--- src/rtl/fetch_stage_if.sv ---
// Bus bundle between the fetch stage and its environment: instruction ROM
// port, redirect request from the pipeline and the IF/ID register toward decode.
//   master : used by fetch_stage (drives imem address and IF/ID outputs)
//   slave  : used by the environment (ROM, redirect logic, decode)
interface fetch_stage_if;
    logic [31:0] imem_addr_o;
    logic [31:0] imem_data_i;
    logic        redirect_valid_i;
    logic [31:0] redirect_pc_i;
    logic        id_ready_i;
    logic        if_valid_o;
    logic [31:0] if_instr_o;
    logic [31:0] if_pc_o;
    logic [31:0] if_pc_plus4_o;
    logic        if_misaligned_o;
    logic [31:0] fetch_cnt_o;

    modport master (
        output imem_addr_o,
        input  imem_data_i,
        input  redirect_valid_i,
        input  redirect_pc_i,
        input  id_ready_i,
        output if_valid_o,
        output if_instr_o,
        output if_pc_o,
        output if_pc_plus4_o,
        output if_misaligned_o,
        output fetch_cnt_o
    );

    modport slave (
        input  imem_addr_o,
        output imem_data_i,
        output redirect_valid_i,
        output redirect_pc_i,
        output id_ready_i,
        input  if_valid_o,
        input  if_instr_o,
        input  if_pc_o,
        input  if_pc_plus4_o,
        input  if_misaligned_o,
        input  fetch_cnt_o
    );
endinterface

--- src/rtl/fetch_stage.sv ---
// Instruction-fetch stage: owns the PC, addresses the combinational
// instruction ROM and registers {instr, pc, misaligned} into the IF/ID
// register with a valid/ready handshake toward decode.
// Ports:
//   clk_i  : clock, rising edge
//   rst_i  : synchronous active-high reset
//   bus    : fetch_stage_if.master (imem port, redirect, IF/ID outputs, fetch count)
module fetch_stage #(
    parameter logic [31:0] RESET_PC  = 32'h0000_0000,
    parameter logic [31:0] NOP_INSTR = 32'h0000_0013
) (
    input  logic          clk_i,
    input  logic          rst_i,
    fetch_stage_if.master bus
);

    localparam int unsigned XLEN = 32;

    localparam logic [0:0] ST_RUN  = 1'b0;
    localparam logic [0:0] ST_HALT = 1'b1;

    logic [0:0]      state_q;
    logic [0:0]      state_d;
    logic [XLEN-1:0] pc_q;
    logic            valid_q;
    logic [XLEN-1:0] instr_q;
    logic [XLEN-1:0] out_pc_q;
    logic [XLEN-1:0] out_pc_plus4_q;
    logic            misaligned_q;
    logic [XLEN-1:0] fetch_cnt_q;

    logic xfer_c;
    logic load_c;
    logic aligned_c;

    assign xfer_c    = valid_q & bus.id_ready_i;
    assign load_c    = (state_q == ST_RUN) & (~valid_q | bus.id_ready_i);
    assign aligned_c = (pc_q[1:0] == 2'b00);

    // Next-state: a misaligned load parks the stage until a redirect.
    always_comb begin
        state_d = state_q;
        if (bus.redirect_valid_i) begin
            state_d = ST_RUN;
        end else if (load_c && !aligned_c) begin
            state_d = ST_HALT;
        end
    end

    // FSM state register
    always_ff @(posedge clk_i) begin
        if (rst_i) begin
            state_q <= ST_RUN;
        end else begin
            state_q <= state_d;
        end
    end

    // PC, IF/ID register and handshake counter
    always_ff @(posedge clk_i) begin
        if (rst_i) begin
            pc_q           <= RESET_PC;
            valid_q        <= 1'b0;
            instr_q        <= NOP_INSTR;
            out_pc_q       <= '0;
            out_pc_plus4_q <= XLEN'(4);
            misaligned_q   <= 1'b0;
            fetch_cnt_q    <= '0;
        end else begin
            // The entry leaving this cycle counts even if a redirect flushes behind it.
            if (xfer_c) begin
                fetch_cnt_q <= fetch_cnt_q + XLEN'(1);
            end

            if (bus.redirect_valid_i) begin
                pc_q         <= bus.redirect_pc_i;
                valid_q      <= 1'b0;
                instr_q      <= NOP_INSTR;
                misaligned_q <= 1'b0;
            end else if (load_c) begin
                valid_q        <= 1'b1;
                out_pc_q       <= pc_q;
                out_pc_plus4_q <= pc_q + XLEN'(4);
                if (aligned_c) begin
                    instr_q      <= bus.imem_data_i;
                    misaligned_q <= 1'b0;
                    pc_q         <= pc_q + XLEN'(4);
                end else begin
                    // Bad target: hand decode a NOP tagged misaligned, keep pc_q.
                    instr_q      <= NOP_INSTR;
                    misaligned_q <= 1'b1;
                end
            end else if (xfer_c) begin
                // Only reachable in HALT: drain the held entry.
                valid_q      <= 1'b0;
                instr_q      <= NOP_INSTR;
                misaligned_q <= 1'b0;
            end
        end
    end

    assign bus.imem_addr_o     = pc_q;
    assign bus.if_valid_o      = valid_q;
    assign bus.if_instr_o      = instr_q;
    assign bus.if_pc_o         = out_pc_q;
    assign bus.if_pc_plus4_o   = out_pc_plus4_q;
    assign bus.if_misaligned_o = misaligned_q;
    assign bus.fetch_cnt_o     = fetch_cnt_q;

endmodule

--- src/flat_wrapper.sv ---
// flat-port wrapper written by rule: the top's interface ports become plain ports
module fetch_stage_flat 
#(
    parameter logic [31:0] RESET_PC  = 32'h0000_0000,
    parameter logic [31:0] NOP_INSTR = 32'h0000_0013
)
  (clk_i, rst_i, bus_imem_addr_o, bus_imem_data_i, bus_redirect_valid_i, bus_redirect_pc_i, bus_id_ready_i, bus_if_valid_o, bus_if_instr_o, bus_if_pc_o, bus_if_pc_plus4_o, bus_if_misaligned_o, bus_fetch_cnt_o);
  fetch_stage_if bus_i ();
  input  logic clk_i;
  input  logic rst_i;
  output wire logic [$bits(bus_i.imem_addr_o)-1:0] bus_imem_addr_o;
  input wire logic [$bits(bus_i.imem_data_i)-1:0] bus_imem_data_i;
  input wire logic [$bits(bus_i.redirect_valid_i)-1:0] bus_redirect_valid_i;
  input wire logic [$bits(bus_i.redirect_pc_i)-1:0] bus_redirect_pc_i;
  input wire logic [$bits(bus_i.id_ready_i)-1:0] bus_id_ready_i;
  output wire logic [$bits(bus_i.if_valid_o)-1:0] bus_if_valid_o;
  output wire logic [$bits(bus_i.if_instr_o)-1:0] bus_if_instr_o;
  output wire logic [$bits(bus_i.if_pc_o)-1:0] bus_if_pc_o;
  output wire logic [$bits(bus_i.if_pc_plus4_o)-1:0] bus_if_pc_plus4_o;
  output wire logic [$bits(bus_i.if_misaligned_o)-1:0] bus_if_misaligned_o;
  output wire logic [$bits(bus_i.fetch_cnt_o)-1:0] bus_fetch_cnt_o;
  assign bus_imem_addr_o = bus_i.imem_addr_o;
  assign bus_i.imem_data_i = bus_imem_data_i;
  assign bus_i.redirect_valid_i = bus_redirect_valid_i;
  assign bus_i.redirect_pc_i = bus_redirect_pc_i;
  assign bus_i.id_ready_i = bus_id_ready_i;
  assign bus_if_valid_o = bus_i.if_valid_o;
  assign bus_if_instr_o = bus_i.if_instr_o;
  assign bus_if_pc_o = bus_i.if_pc_o;
  assign bus_if_pc_plus4_o = bus_i.if_pc_plus4_o;
  assign bus_if_misaligned_o = bus_i.if_misaligned_o;
  assign bus_fetch_cnt_o = bus_i.fetch_cnt_o;
  fetch_stage #(.RESET_PC(RESET_PC), .NOP_INSTR(NOP_INSTR)) u_core (.clk_i(clk_i), .rst_i(rst_i), .bus(bus_i));
endmodule
--- config.mk ---
export PLATFORM = ihp-sg13g2
export DESIGN_NAME = fetch_stage_flat
export DESIGN_NICKNAME = d
export VERILOG_FILES = /design/src/rtl/fetch_stage_if.sv /design/src/rtl/fetch_stage.sv /design/src/flat_wrapper.sv
export SDC_FILE = /design/constraint.sdc
export NUM_CORES = 1
export LEC_CHECK = 0
export ABC_CLOCK_PERIOD_IN_PS = 1300
export BUFFER_PORTS_ARGS = -buffer_cell sg13g2_buf_2
export CAP_MARGIN = 20
export CORE_ASPECT_RATIO = 0.75
export CORE_MARGIN = 20
export CORE_UTILIZATION = 45
export DETAILED_ROUTE_END_ITERATION = 8
export PLACE_DENSITY = 0.79
export SLEW_MARGIN = 40
export SYNTH_ARGS = -nofsm -noshare
export SYNTH_HDL_FRONTEND = slang
export SYNTH_SLANG_ARGS = --single-unit
--- constraint.sdc ---
create_clock -name clk_i -period 1.3 [get_ports clk_i]
set_clock_uncertainty 0.05 [all_clocks]
set_input_delay 0.13 -clock clk_i [delete_from_list [all_inputs] [get_ports clk_i]]
set_output_delay 0.13 -clock clk_i [all_outputs]
set_load 0.03 [all_outputs]
# After elaboration in Yosys (flattened, before gate mapping)
# Cells that the tools add are included.
# totals
regBits	163
elab_cells	35
# classes
n_reduce_logical	9
n_mux	10
n_bitwise	6
n_addsub	2
# op_table
cell	n
$mux W32	6
$add A32 B1 Y32 const B	1
$add A32 B3 Y32 const B	1
$reduce_bool A2 Y1	3
$mux W1	4
$reduce_and A2 Y1	2
$not A1 Y1	3
$and A1 B1 Y1	2
$logic_not A2 Y1	1
$reduce_or A2 Y1	1
$logic_and A1 B1 Y1	1
$logic_not A1 Y1	1
$or A1 B1 Y1	1

# Longest topological paths before layout
# Gate-level depths: netlist (run 1).
# depth
word_depth	5
ltp_mapped	9

# Least setup slack after synthesis (run 1)
# OpenSTA, ideal clock, no wires.
# synth_path
path_type	register to register
from	register u_core.pc_q[4] (netlist: u_core.bus.imem_addr_o[4])
to	register u_core.pc_q[28] (netlist: u_core.bus.imem_addr_o[28])
arrival_time_ns	1.303
period_less_slack_ns	1.482
slack_ns	-0.182
n_path_buf	4
stages_incl_launch_ff	10
cell_sequence	dfrbpq_1 > buf_4 > and3_1 > buf_2 > nand4_1 > buf_2 > buf_4 > nor4_1 > xnor2_1 > a21oi_1
# synth_via
elab_chain_cells	4
# synth_rtl
element	line	source
start: declaration	fetch_stage.sv:24	logic [XLEN-1:0] pc_q;
start signal: assignment	fetch_stage.sv:76	pc_q <= bus.redirect_pc_i;
start signal: assignment	fetch_stage.sv:87	pc_q <= pc_q + XLEN'(4);
$add A32 B3 Y32	fetch_stage.sv:87	
$mux W32	fetch_stage.sv:84	if (aligned_c) begin
$mux W32	fetch_stage.sv:80	end else if (load_c) begin
$mux W32	fetch_stage.sv:75	if (bus.redirect_valid_i) begin
# No other way between the ends. The select of a mux whose other input is x is not followed.
# A chain may end at the register's enable or synchronous reset.

# Worst setup path in the final report (run 1)
# layout_path
from	register u_core.pc_q[10] (netlist: u_core.bus.imem_addr_o[10])
to	register u_core.pc_q[27] (netlist: u_core.bus.imem_addr_o[27])
# Same word-level chain as after synthesis.

==> impl_results.md, run 1 <==
- Status: finished with violations
- Failing checks: fanout limit, setup timing
- Routed vias: about 8000
- TritonCTS Sinks: around 160
- Die ar.: 48800 um2
- Initial Util: 46.6%
- Initial antenna violation count: 0
- Layout cell share with drive strength beyond 1: roughly 27%
- Htree depth: 5
- All-layer global routing usage: approximately a tenth
- Number of global-route vias before repair: approximately 8200
- TNS Setup: -0.0399 ns
- Crit-path cells: and4_2, nand4_1, buf_2, buf_4, nor4_2, xnor2_1, a21oi_1
- Routability cong.: slightly below 0.6
- Min-delay src: bus_redirect_valid_i
- Max_cap viols: 0
- Final setup viols: 3
- Max Fclk: approximately 750 MHz
- CTS tree: done
- Worst setup path start: u_core.bus.imem_addr_o[10]
- Tcrit/Tclk final: 102%
- RSZ-0062 raised after global routing: yes
- Least-Margin Pin Slew: 0.321 ns
- Initial drt markers: just over 400
- CP Class: reg -> reg
- Max rail drop VDD: 0.00854 V
- Drt pass-1 iters: 4
- Data arrival, critical path: around 1.5 ns
- CP max stage delay: roughly 0.23 ns
- Hold WC Path Type: in -> reg
- First-pass GRT wire length: 57.2 mm
- Max_slew headroom: between 80% and 90%
- Detailed Place HPWL: between 20 and 30 mm
- Root Driver: buf_8
- WL/cell: roughly 26 um
- Final slew viol count: 0
- Cell Rows: 40
- Residual DRC: 0
- Slowest-stage cell, CP: and4_2
- Tapcell Cnt: 0
- Post-Synthesis Cells: 865
- Largest net degree at the start of global routing: 17
- Cell area after synthesis: 14700 um2
- Area Growth Syn to Fin: 48.3%
- Worst-Skew Late Latency: 0.37 ns
- Nets@finish: 1547
- TritonCTS Buffers: 49
- Worst EP required: 1.49 ns
- Sequential element share of the synthesized area: between 50% and 60%
- Critical Path Source Type: flop
- Synth warnings: 1
- Die H: ~200 um
- CP endpoint kind: flop
- Max-fanout violation count: 1
- Total Power: 13.8 mW
- CORE AREA: 31500 um2
- Final core utilization: 69.1%
- Top-Level Pins: between 200 and 250
- Syn avg cell area: between 15 and 20 um2
- Die width: 249 um
- Post-DRT Antenna Nets: 0
- Flops & latches, synth: ~160
- Routed wire length: approximately 40 mm
- FF-to-FF Start: u_core.bus.imem_addr_o[10]
- Lkg Pwr: 769 nW
- I/O Buffers: about 230
- Clock Tree Buf Depth: 3
- Final WS setup: -0.0248 ns
- Vias per inst: between 5 and 6
- PD cells: between 600 and 700 nW/um2
- Clock slew seen by the registers of the worst setup and hold paths: roughly 0.030 ns
- Worst-path fanout max: 4
- Total grt overflow: 0
- Hold Vio Cnt, Final: 0
- Diode count: 0
- Crit path time final: ~1.3 ns
- Synth unique cells: 30
==> synthesized netlist by cell type <==
master,count,area share (%)
nor3_2,4,0.45
nand4_1,25,1.9
buf_2,10,0.62
and4_1,10,0.99
inv_1,22,0.82
mux2_1,1,0.12
and2_1,5,0.31
a21o_1,7,0.61
and3_1,5,0.43
o21ai_1,49,3.0
nand3_1,30,1.9
nor2b_1,6,0.37
buf_4,12,1.2
buf_8,6,0.96
nand2b_1,2,0.12
tiehi,1,0.049
xor2_1,31,3.1
nor2_1,97,4.8
and4_2,2,0.22
buf_1,61,3.0
a22oi_1,30,2.2
a21oi_1,90,5.6
or2_1,1,0.062
nor4_2,1,0.15
nor4_1,20,1.5
xnor2_1,46,4.5
dfrbpq_1,161,54
nor3_1,34,2.1
buf_16,2,0.62
nand2_1,94,4.6
==> repair_timing <==
action / CTS / global route
pin swaps: 4 / 41
endpoints found under the hold margin: 66 / 0
cloned: 0 / 0
endpoints found under the setup margin: 11 / 82
hold buffers: 66 / 0
setup buffers: 3 / 44
resized for setup: 6 / 50
==> logic make-up after synthesis <==
kind of cell / after synthesis / synth area share (%)
and+or+nand+nor: 336 / 19.8
AOI/OAI and AO/OA: 176 / 11.4
DFF: 161 / 53.7
buffers and inverters: 113 / 7.22
xor gates and xnor gates: 77 / 7.61
muxes: 1 / 0.124
other: 1 / 0.0494
==> flip-flops by register name (all words and copies together) (netlist names) <==
register,flops
u_core.state_q,1
u_core.bus.if_valid_o,1
u_core.bus.imem_addr_o,32
u_core.bus.if_instr_o,32
u_core.bus.if_pc_plus4_o,32
u_core.bus.fetch_cnt_o,32
u_core.bus.if_misaligned_o,1
u_core.bus.if_pc_o,30
==> per-stage QoR <==
stage / cells / worst slack, ns / cell area, um2 / hold slack (ns)
after floorplan: 1025 / -0.126 / 16200 / 0.190
after global placement: 1315 / -0.00480 / 18500 / 0.236
after detailed placement: 1315 / -0.0398 / 18500 / 0.241
after CTS: 1441 / 0.000403 / 21200 / 0.0640
after global routing: 1485 / -0.0863 / 21800 / 0.0720
final: 1485 / -0.0248 / 21800 / 0.0786
==> final cells by class <==
type,count,area [um2]
fillers,1479,9730
inverters,22,122
multi-input cells,590,6040
clock buffers,56,1550
repair buffers,494,4950
flip-flops and latches,161,7930
clock inverters,1,5.44
tie cells,161,1170
==> worst paths after layout <==
kind / to / slack (ns) / cells after the start
worst max-delay path: u_core.bus.imem_addr_o[27] / -0.02 / 7
worst min-delay path: u_core.bus.if_pc_plus4_o[31] / 0.08 / 4
worst max register to register: u_core.bus.imem_addr_o[27] / -0.02 / 7
worst min register to register: u_core.bus.if_pc_o[2] / 0.25 / 2
==> layer usage <==
layer | wire length, um | track usage [%]
Metal4 | 1160 | 0.250
Metal5 | 49 | 0
Metal2 | 20400 | 24.6
Metal3 | 17300 | 16.6
==> power by group <==
group | total (mW) | switching, mW | internal, mW
combinational | 1.35 | 0.804 | 0.543
sequential | 7.07 | 0.0962 | 6.97
clock | 5.37 | 1.66 | 3.71
total | 13.8 | 2.56 | 11.2
==> cell usage in the layout (no fill, tap or decap), types with 42 or more instances in the layout <==
cell type	synthesis	routed
a21oi_1	90	90
buf_1	61	149
buf_2	10	261
buf_8	6	42
dfrbpq_1	161	140
dlygate4sd3_1	0	66
nand2_1	94	91
nor2_1	97	94
o21ai_1	49	49
tiehi	1	161
xnor2_1	46	46
==> critical path: cells and delay by family, from the launching register on <==
| kind | cells | cell delay, ns |
|---|---|---|
| and+or+nand+nor | 3 | 0.50 |
| buffers and inverters | 2 | 0.24 |
| DFF | 1 | 0.20 |
| AOI/OAI and AO/OA | 1 | 0.08 |
| xor gates and xnor gates | 1 | 0.13 |
Note: power is estimated with default switching activity, not from simulation.
==> inputs of run 2 (changes only) <==
--- a/config.mk
+++ b/config.mk
@@ -13,6 +13,7 @@
 export CORE_UTILIZATION = 45
 export DETAILED_ROUTE_END_ITERATION = 8
 export PLACE_DENSITY = 0.79
+export REMOVE_ABC_BUFFERS = 1
 export SLEW_MARGIN = 40
 export SYNTH_ARGS = -nofsm -noshare
 export SYNTH_HDL_FRONTEND = slang
==> constraint.sdc (replaced) <==
create_clock -name clk_i -period 1.3 [get_ports clk_i]
set_clock_uncertainty 0.05 [all_clocks]
set_input_delay 0.13 -clock clk_i [delete_from_list [all_inputs] [get_ports clk_i]]
set_output_delay 0.13 -clock clk_i [all_outputs]
set_load 0.01 [all_outputs]
==> impl_results.md, run 2 (synthesis results as in run 1) <==
- PD cells: 628 nW/um2 (-0.84%)
- CP endpoint kind: flop
- R2R depth: 7 (unchanged)
- Root Driver: buf_8
- Initial antenna violation count: 0 (unchanged)
- Clock Tree Buf Depth: 3 (unchanged)
- Drt pass-1 iters: 5 (+1)
- Vias per inst: 5.52 (+2.0%)
- Die H: 196 um (unchanged)
- CTS tree: done
- Number of fill cells: 1442 (-2.5%)
- Clock share of power: 39.2% (+0.3 points)
- Max rail drop VDD: 0.0129 V (+51%)
- Residual DRC: 0 (unchanged)
- Min-delay src: bus_redirect_valid_i
- Detailed Place HPWL: 29.0 mm (+1.3%)
- Post-Layout Cell Count: 1468 (-1.1%)
- CORE AREA: 31500 um2 (unchanged)
- Hold Path End: u_core.bus.imem_addr_o[0]
- Hold WC Path Type: in -> reg
- Crit-path most repeated cell: buf_2
- Register area: 7910 um2 (-0.18%)
- Crit path time final: 1.32 ns (-0.00947 ns)
- Initial drt markers: 461 (+14%)
- Tapcell Cnt: 0 (unchanged)
- Die ar.: 48800 um2 (unchanged)
- Final setup viols: 3 (unchanged)
- Area occupied by multi-input gates: 5990 um2 (-0.84%)
- FF-to-FF Start: u_core.bus.fetch_cnt_o[7]
- Hold Crit Depth: 4 (unchanged)
- CP max stage delay: 0.20 ns (-0.03 ns)
- Tcrit/Tclk final: 101% (-0.73 points)
- Max Fclk: 760 MHz (+0.72%)
- Layout cell share with drive strength beyond 1: 26.2% (-1.0 points)
- Post-placement setup slack: -0.0202 ns (+0.0196 ns)
- Hold Vio Cnt, Final: 0 (unchanged)
- TritonCTS Sinks: 161 (unchanged)
- Crit-path cells: and4_1, nand4_1, buf_2, buf_2, nor4_2, xnor2_1, nor2_1
- All-layer global routing usage: 10.4% (+0.25 points)
- Initial Util: 46.6% (unchanged)
- RSZ-0062 raised after global routing: yes
- CP Class: reg -> reg
- TritonCTS Buffers: 49 (unchanged)
- Worst EP required: 1.50 ns (about the same)
- Area Growth Syn to Fin: 47.3%
- Nets@finish: 1537 (-0.65%)
- Diode count: 0 (unchanged)
- DP Cell Count: 1332 (+1.3%)
- Final slew viol count: 0 (unchanged)
- Flop-to-flop setup slack: -0.02 ns (about the same)
- Final WS setup: -0.0154 ns (+0.00947 ns)
- Int Pwr: 11.2 mW (-0.64%)
- Number of global-route vias before repair: 8115 (-0.45%)
- Failing checks: fanout limit, setup timing
- Die width: 249 um (unchanged)
- Max_cap viols: 0 (unchanged)
- Worst-Skew Late Latency: 0.37 ns (about the same)
- WL/cell: 26.9 um (+2.9%)
- I/O Buffers: 229 (unchanged)
- Routed vias: 8105 (+0.81%)
- Total grt overflow: 0 (unchanged)
- Max-fanout violation count: 1 (unchanged)
- P_sw: 2.42 mW (-5.3%)
- Htree depth: 5 (unchanged)
- Top-Level Pins: 230 (unchanged)
- Data arrival, critical path: 1.51 ns (about the same)
- Crit-path leading delay family: simple AND/OR/NAND/NOR gates
- Max_slew headroom: 90.2% (+3.0 points)
- Part of the power in registers: 52.1% (+0.8 points)
- Lkg Pwr: 788 nW (+2.5%)
- Most common cell after layout, fill and taps aside: buf_2
- Critical R2R Capture: u_core.bus.fetch_cnt_o[23]
- First-pass GRT wire length: 58.5 mm (+2.3%)
- Clock slew seen by the registers of the worst setup and hold paths: 0.03 ns (about the same)
- Post-DRT Antenna Nets: 0 (unchanged)
- Worst-path fanout max: 5 (+1)
- Cell Rows: 40 (unchanged)
- Most frequent cells in the layout: 256 x buf_2, 161 x tiehi, 148 x dfrbpq_1, 136 x buf_1, 95 x nor2_1
- Routed wire length: 39.6 mm (+1.7%)
- Switching Share: 17.8% (-0.72 points)
- Status: finished with violations
- Routability cong.: 0.586 (+0.14%)
- Largest net degree at the start of global routing: 17 (unchanged)
- WP buf/inv: 2 (unchanged)
- Least-Margin Pin Slew: 0.247 ns (-0.0740 ns)
- Critical Path Source Type: flop
- Slowest-stage cell, CP: nand4_1
- Comb pwr share: 8.8% (-1.0 points)
[run 2: changes by cell type in the layout (fill, tap and decap cells not counted), sizes merged]
cell  change
buf      -17
[run 2: timing repair]
item | CTS | global route
gates resized for setup | 6 | 67
endpoints found under the setup margin | 12 | 127
setup buffers | 3 | 18
endpoints found under the hold margin | 69 | 0
hold buffers | 66 | 0
cloned | 0 | 0
pin swaps | 8 | 35
[run 2: power groups by stage]
stage               Combinational, mW  Clock [mW]  Sequential, mW
finish                           1.19        5.32            7.07
floorplan                       0.382           0            7.16
global route                     1.30        5.59            7.08
global placement                0.995           0            7.10
detailed placement               1.01           0            7.11
CTS                              1.14        5.36            7.06
[run 2: worst max-delay path by stage]
stage | cells past startpoint | startpoint | to | slack [ns]
2_1_floorplan | 4 | u_core.bus.if_valid_o | u_core.bus.if_pc_plus4_o[2] | -1.91
3_3_place_gp | 7 | bus_id_ready_i | u_core.bus.fetch_cnt_o[31] | 0.02
3_5_place_dp | 8 | u_core.bus.imem_addr_o[6] | u_core.bus.imem_addr_o[24] | -0.02
4_1_cts | 6 | u_core.bus.imem_addr_o[12] | u_core.bus.if_pc_plus4_o[26] | -0.02
5_1_grt | 7 | u_core.bus.fetch_cnt_o[7] | u_core.bus.fetch_cnt_o[23] | -0.07
6_report | 7 | u_core.bus.fetch_cnt_o[7] | u_core.bus.fetch_cnt_o[23] | -0.02
[run 2: metal layers]
metal / vias to the layer above / share of wire, % / GRT usage, % / routed length (um)
Metal5: - / 0.066 / 0 / 26
Metal4: 4 / 3.4 / 0.152 / 1350
Metal3: 252 / 43 / 16.0 / 17000
Metal2: 3717 / 53 / 26.6 / 21100
Metal1: 4132 / - / - / -
[run 2: stage by stage]
stage | setup TNS, ns | hold slack, ns | total power [mW] | instance area (um2) | utilization (%)
floorplan | -163.44 | 0.133 | 7.54 | 14900 | -
global placement | 0 | 0.235 | 8.09 | 18500 | 58.6
detailed placement | -0.0353 | 0.242 | 8.12 | 18500 | 58.6
CTS | -0.0449 | 0.0527 | 13.6 | 21100 | 66.9
global route | -1.07 | 0.0751 | 14.0 | 21600 | 68.7
finish | -0.0232 | 0.0790 | 13.6 | 21600 | 68.7
[run 2: worst reg2reg max path: stages, from the launching register on]
cell and delay, ns:
dfrbpq_1 0.18, and4_1 0.19, nand4_1 0.20, buf_2 0.16, buf_2 0.10, nor4_2 0.14, xnor2_1 0.13, nor2_1 0.06
[run 2: cell type report]
type                    count  area share [%]
clock buffers              49            6.96
clock inverters             1          0.0252
inverters                  22           0.562
multi-input cells         590            27.7
flip-flops and latches    161            36.6
tie cells                 161            5.40
repair buffers            484            22.8
==> inputs of run 3 (changes only) <==
--- a/config.mk
+++ b/config.mk
@@ -5,14 +5,14 @@
 export SDC_FILE = /design/constraint.sdc
 export NUM_CORES = 1
 export LEC_CHECK = 0
-export ABC_CLOCK_PERIOD_IN_PS = 1300
+export ABC_CLOCK_PERIOD_IN_PS = 1600
 export BUFFER_PORTS_ARGS = -buffer_cell sg13g2_buf_2
 export CAP_MARGIN = 20
 export CORE_ASPECT_RATIO = 0.75
 export CORE_MARGIN = 20
 export CORE_UTILIZATION = 45
 export DETAILED_ROUTE_END_ITERATION = 8
-export PLACE_DENSITY = 0.79
+export PLACE_DENSITY = 0.76
 export REMOVE_ABC_BUFFERS = 1
 export SLEW_MARGIN = 40
 export SYNTH_ARGS = -nofsm -noshare
==> constraint.sdc (replaced) <==
create_clock -name clk_i -period 1.6 [get_ports clk_i]
set_clock_uncertainty 0.05 [all_clocks]
set_input_delay 0.16 -clock clk_i [delete_from_list [all_inputs] [get_ports clk_i]]
set_output_delay 0.16 -clock clk_i [all_outputs]
set_load 0.01 [all_outputs]
==> impl_results.md, run 3 (synthesis results as in run 1) <==
- RSZ-0062 raised after global routing: yes
- Die ar.: 48800 um2 (unchanged)
- Data arrival, critical path: 1.68 ns (+0.17 ns)
- Tapcell Cnt: 0 (unchanged)
- Flop-to-flop setup slack: 0.10 ns (+0.12 ns)
- Number of global-route vias before repair: 7809 (-3.8%)
- Routed vias: 7555 (-6.8%)
- Worst-path fanout max: 8 (+3)
- Clock slew seen by the registers of the worst setup and hold paths: 0.03 ns (about the same)
- R2R depth: 7 (unchanged)
- Max-fanout violation count: 1 (unchanged)
- Min-delay src: bus_id_ready_i
- Drt pass-1 iters: 4 (-1)
- Nets@finish: 1456 (-5.3%)
- Area Growth Syn to Fin: 38.9%
- Hold Crit Depth: 4 (unchanged)
- Vias per inst: 5.45 (-1.3%)
- Max rail drop VDD: 0.00712 V (-45%)
- Clock Tree Buf Depth: 3 (unchanged)
- CP endpoint kind: flop
- Final core utilization: 64.7% (-3.9 points)
- Max_slew headroom: 88.4% (-1.7 points)
- Tcrit/Tclk final: 93.5% (-7.6 points)
- Critical Path Source Type: flop
- Placed Instance Area: 17800 um2 (-3.7%)
- Cell Rows: 40 (unchanged)
- First-pass GRT wire length: 55.5 mm (-5.1%)
- Htree depth: 5 (unchanged)
- Die width: 249 um (unchanged)
- Hold Vio Cnt, Final: 0 (unchanged)
- TritonCTS Sinks: 161 (unchanged)
- Diode count: 0 (unchanged)
- Hold WS: 0.0285 ns (-0.0506 ns)
- Initial Util: 46.6% (unchanged)
- CTS tree: done
- Hold Path End: u_core.bus.fetch_cnt_o[0]
- Final slew viol count: 0 (unchanged)
- CORE AREA: 31500 um2 (unchanged)
- DP Cell Count: 1270 (-4.7%)
- Total grt overflow: 0 (unchanged)
- Largest net degree at the start of global routing: 17 (unchanged)
- Top-Level Pins: 230 (unchanged)
- Initial drt markers: 413 (-10%)
- Total Power: 10.9 mW (-20%)
- Number of fill cells: 1562 (+8.3%)
- Failing checks: fanout limit
- Detailed Place HPWL: 28.3 mm (-2.4%)
- Final setup viols: 0 (-3)
- Hold WC Path Type: in -> reg
- Fin area: 20400 um2 (-5.7%)
- Critical R2R Capture: u_core.bus.imem_addr_o[26]
- Routed wire length: 36.5 mm (-7.6%)
- PD cells: 535 nW/um2 (-15%)
- Max_cap viols: 0 (unchanged)
- Worst-Skew Late Latency: 0.37 ns (about the same)
- Final WS setup: 0.103 ns (+0.119 ns)
- Least-Margin Pin Slew: 0.290 ns (+0.0434 ns)
- Most common cell after layout, fill and taps aside: buf_2
- Routability cong.: 0.577 (-1.5%)
- Layout cell share with drive strength beyond 1: 21.3% (-4.9 points)
- TritonCTS Buffers: 49 (unchanged)
- TNS Setup: 0 ns (+0.0232 ns)
- WL/cell: 26.4 um (-2.2%)
- Residual DRC: 0 (unchanged)
- Die H: 196 um (unchanged)
- Post-placement setup slack: 0.0965 ns (+0.117 ns)
- Status: finished with violations
- Lkg Pwr: 833 nW (+5.7%)
- Crit path time final: 1.50 ns (+0.181 ns)
- All-layer global routing usage: 9.83% (-0.58 points)
- FF-to-FF Start: u_core.bus.imem_addr_o[4]
- Initial antenna violation count: 0 (unchanged)
- I/O Buffers: 229 (unchanged)
- Root Driver: buf_8
- CP Class: reg -> reg
- Most frequent cells in the layout: 237 x buf_2, 161 x dfrbpq_1, 161 x tiehi, 99 x buf_1, 97 x nor2_1
- Worst EP required: 1.78 ns (+0.28 ns)
- Post-Layout Cell Count: 1387 (-5.5%)
- Post-DRT Antenna Nets: 0 (unchanged)
- Max Fclk: 668 MHz (-12%)
[run 3: metal layers]
| layer | wire, um | GRT usage [%] | part of all wire, % | vias to the layer above |
|---|---|---|---|---|
| Metal5 | 2 | 0 | 0.0055 | - |
| Metal4 | 932 | 0.0716 | 2.6 | 2 |
| Metal3 | 16500 | 16.2 | 45 | 167 |
| Metal2 | 19100 | 23.9 | 52 | 3424 |
| Metal1 | - | - | - | 3962 |
[run 3: critical path, stage by stage (launching register included)]
cell      delay (ns)
dfrbpq_1        0.21
and3_1          0.17
nand4_1         0.12
buf_2           0.15
buf_1           0.18
nor4_1          0.24
xnor2_1         0.14
a21oi_1         0.09
[run 3: cell type report]
| type | count | area, um2 | share of cell area [%] |
|---|---|---|---|
| inverter | 22 | 120 | 0.587 |
| multi-input combinational | 590 | 5750 | 28.2 |
| sequential | 161 | 7890 | 38.7 |
| tie | 161 | 1170 | 5.73 |
| clock buffer | 49 | 1500 | 7.38 |
| clock inverter | 1 | 5.44 | 0.0267 |
| timing repair buffer | 403 | 3960 | 19.4 |
[run 3: worst max path at each step]
stage	slack, ns	to	cells past startpoint	start
floorplan	-1.61	u_core.bus.if_pc_plus4_o[2]	4	u_core.bus.if_valid_o
global placement	0.16	u_core.bus.imem_addr_o[25]	7	u_core.bus.if_valid_o
detailed placement	0.1	u_core.bus.imem_addr_o[26]	5	u_core.bus.imem_addr_o[18]
CTS	0.09	u_core.bus.imem_addr_o[26]	5	u_core.bus.imem_addr_o[18]
global route	-0.01	u_core.bus.imem_addr_o[27]	7	u_core.bus.imem_addr_o[4]
finish	0.10	u_core.bus.imem_addr_o[26]	7	u_core.bus.imem_addr_o[4]
[run 3: power breakdown]
part	internal, mW	switching [mW]
Clock	2.96	1.33
Sequential	5.66	0.0977
Combinational	0.374	0.478
[run 3: timing repair]
| item | CTS | global route |
|---|---|---|
| setup endpoints to repair | 0 | 3 |
| endpoints found under the hold margin | 65 | 0 |
| setup buffers | 0 | 1 |
| gates resized for setup | 0 | 2 |
| hold buffers | 66 | 0 |
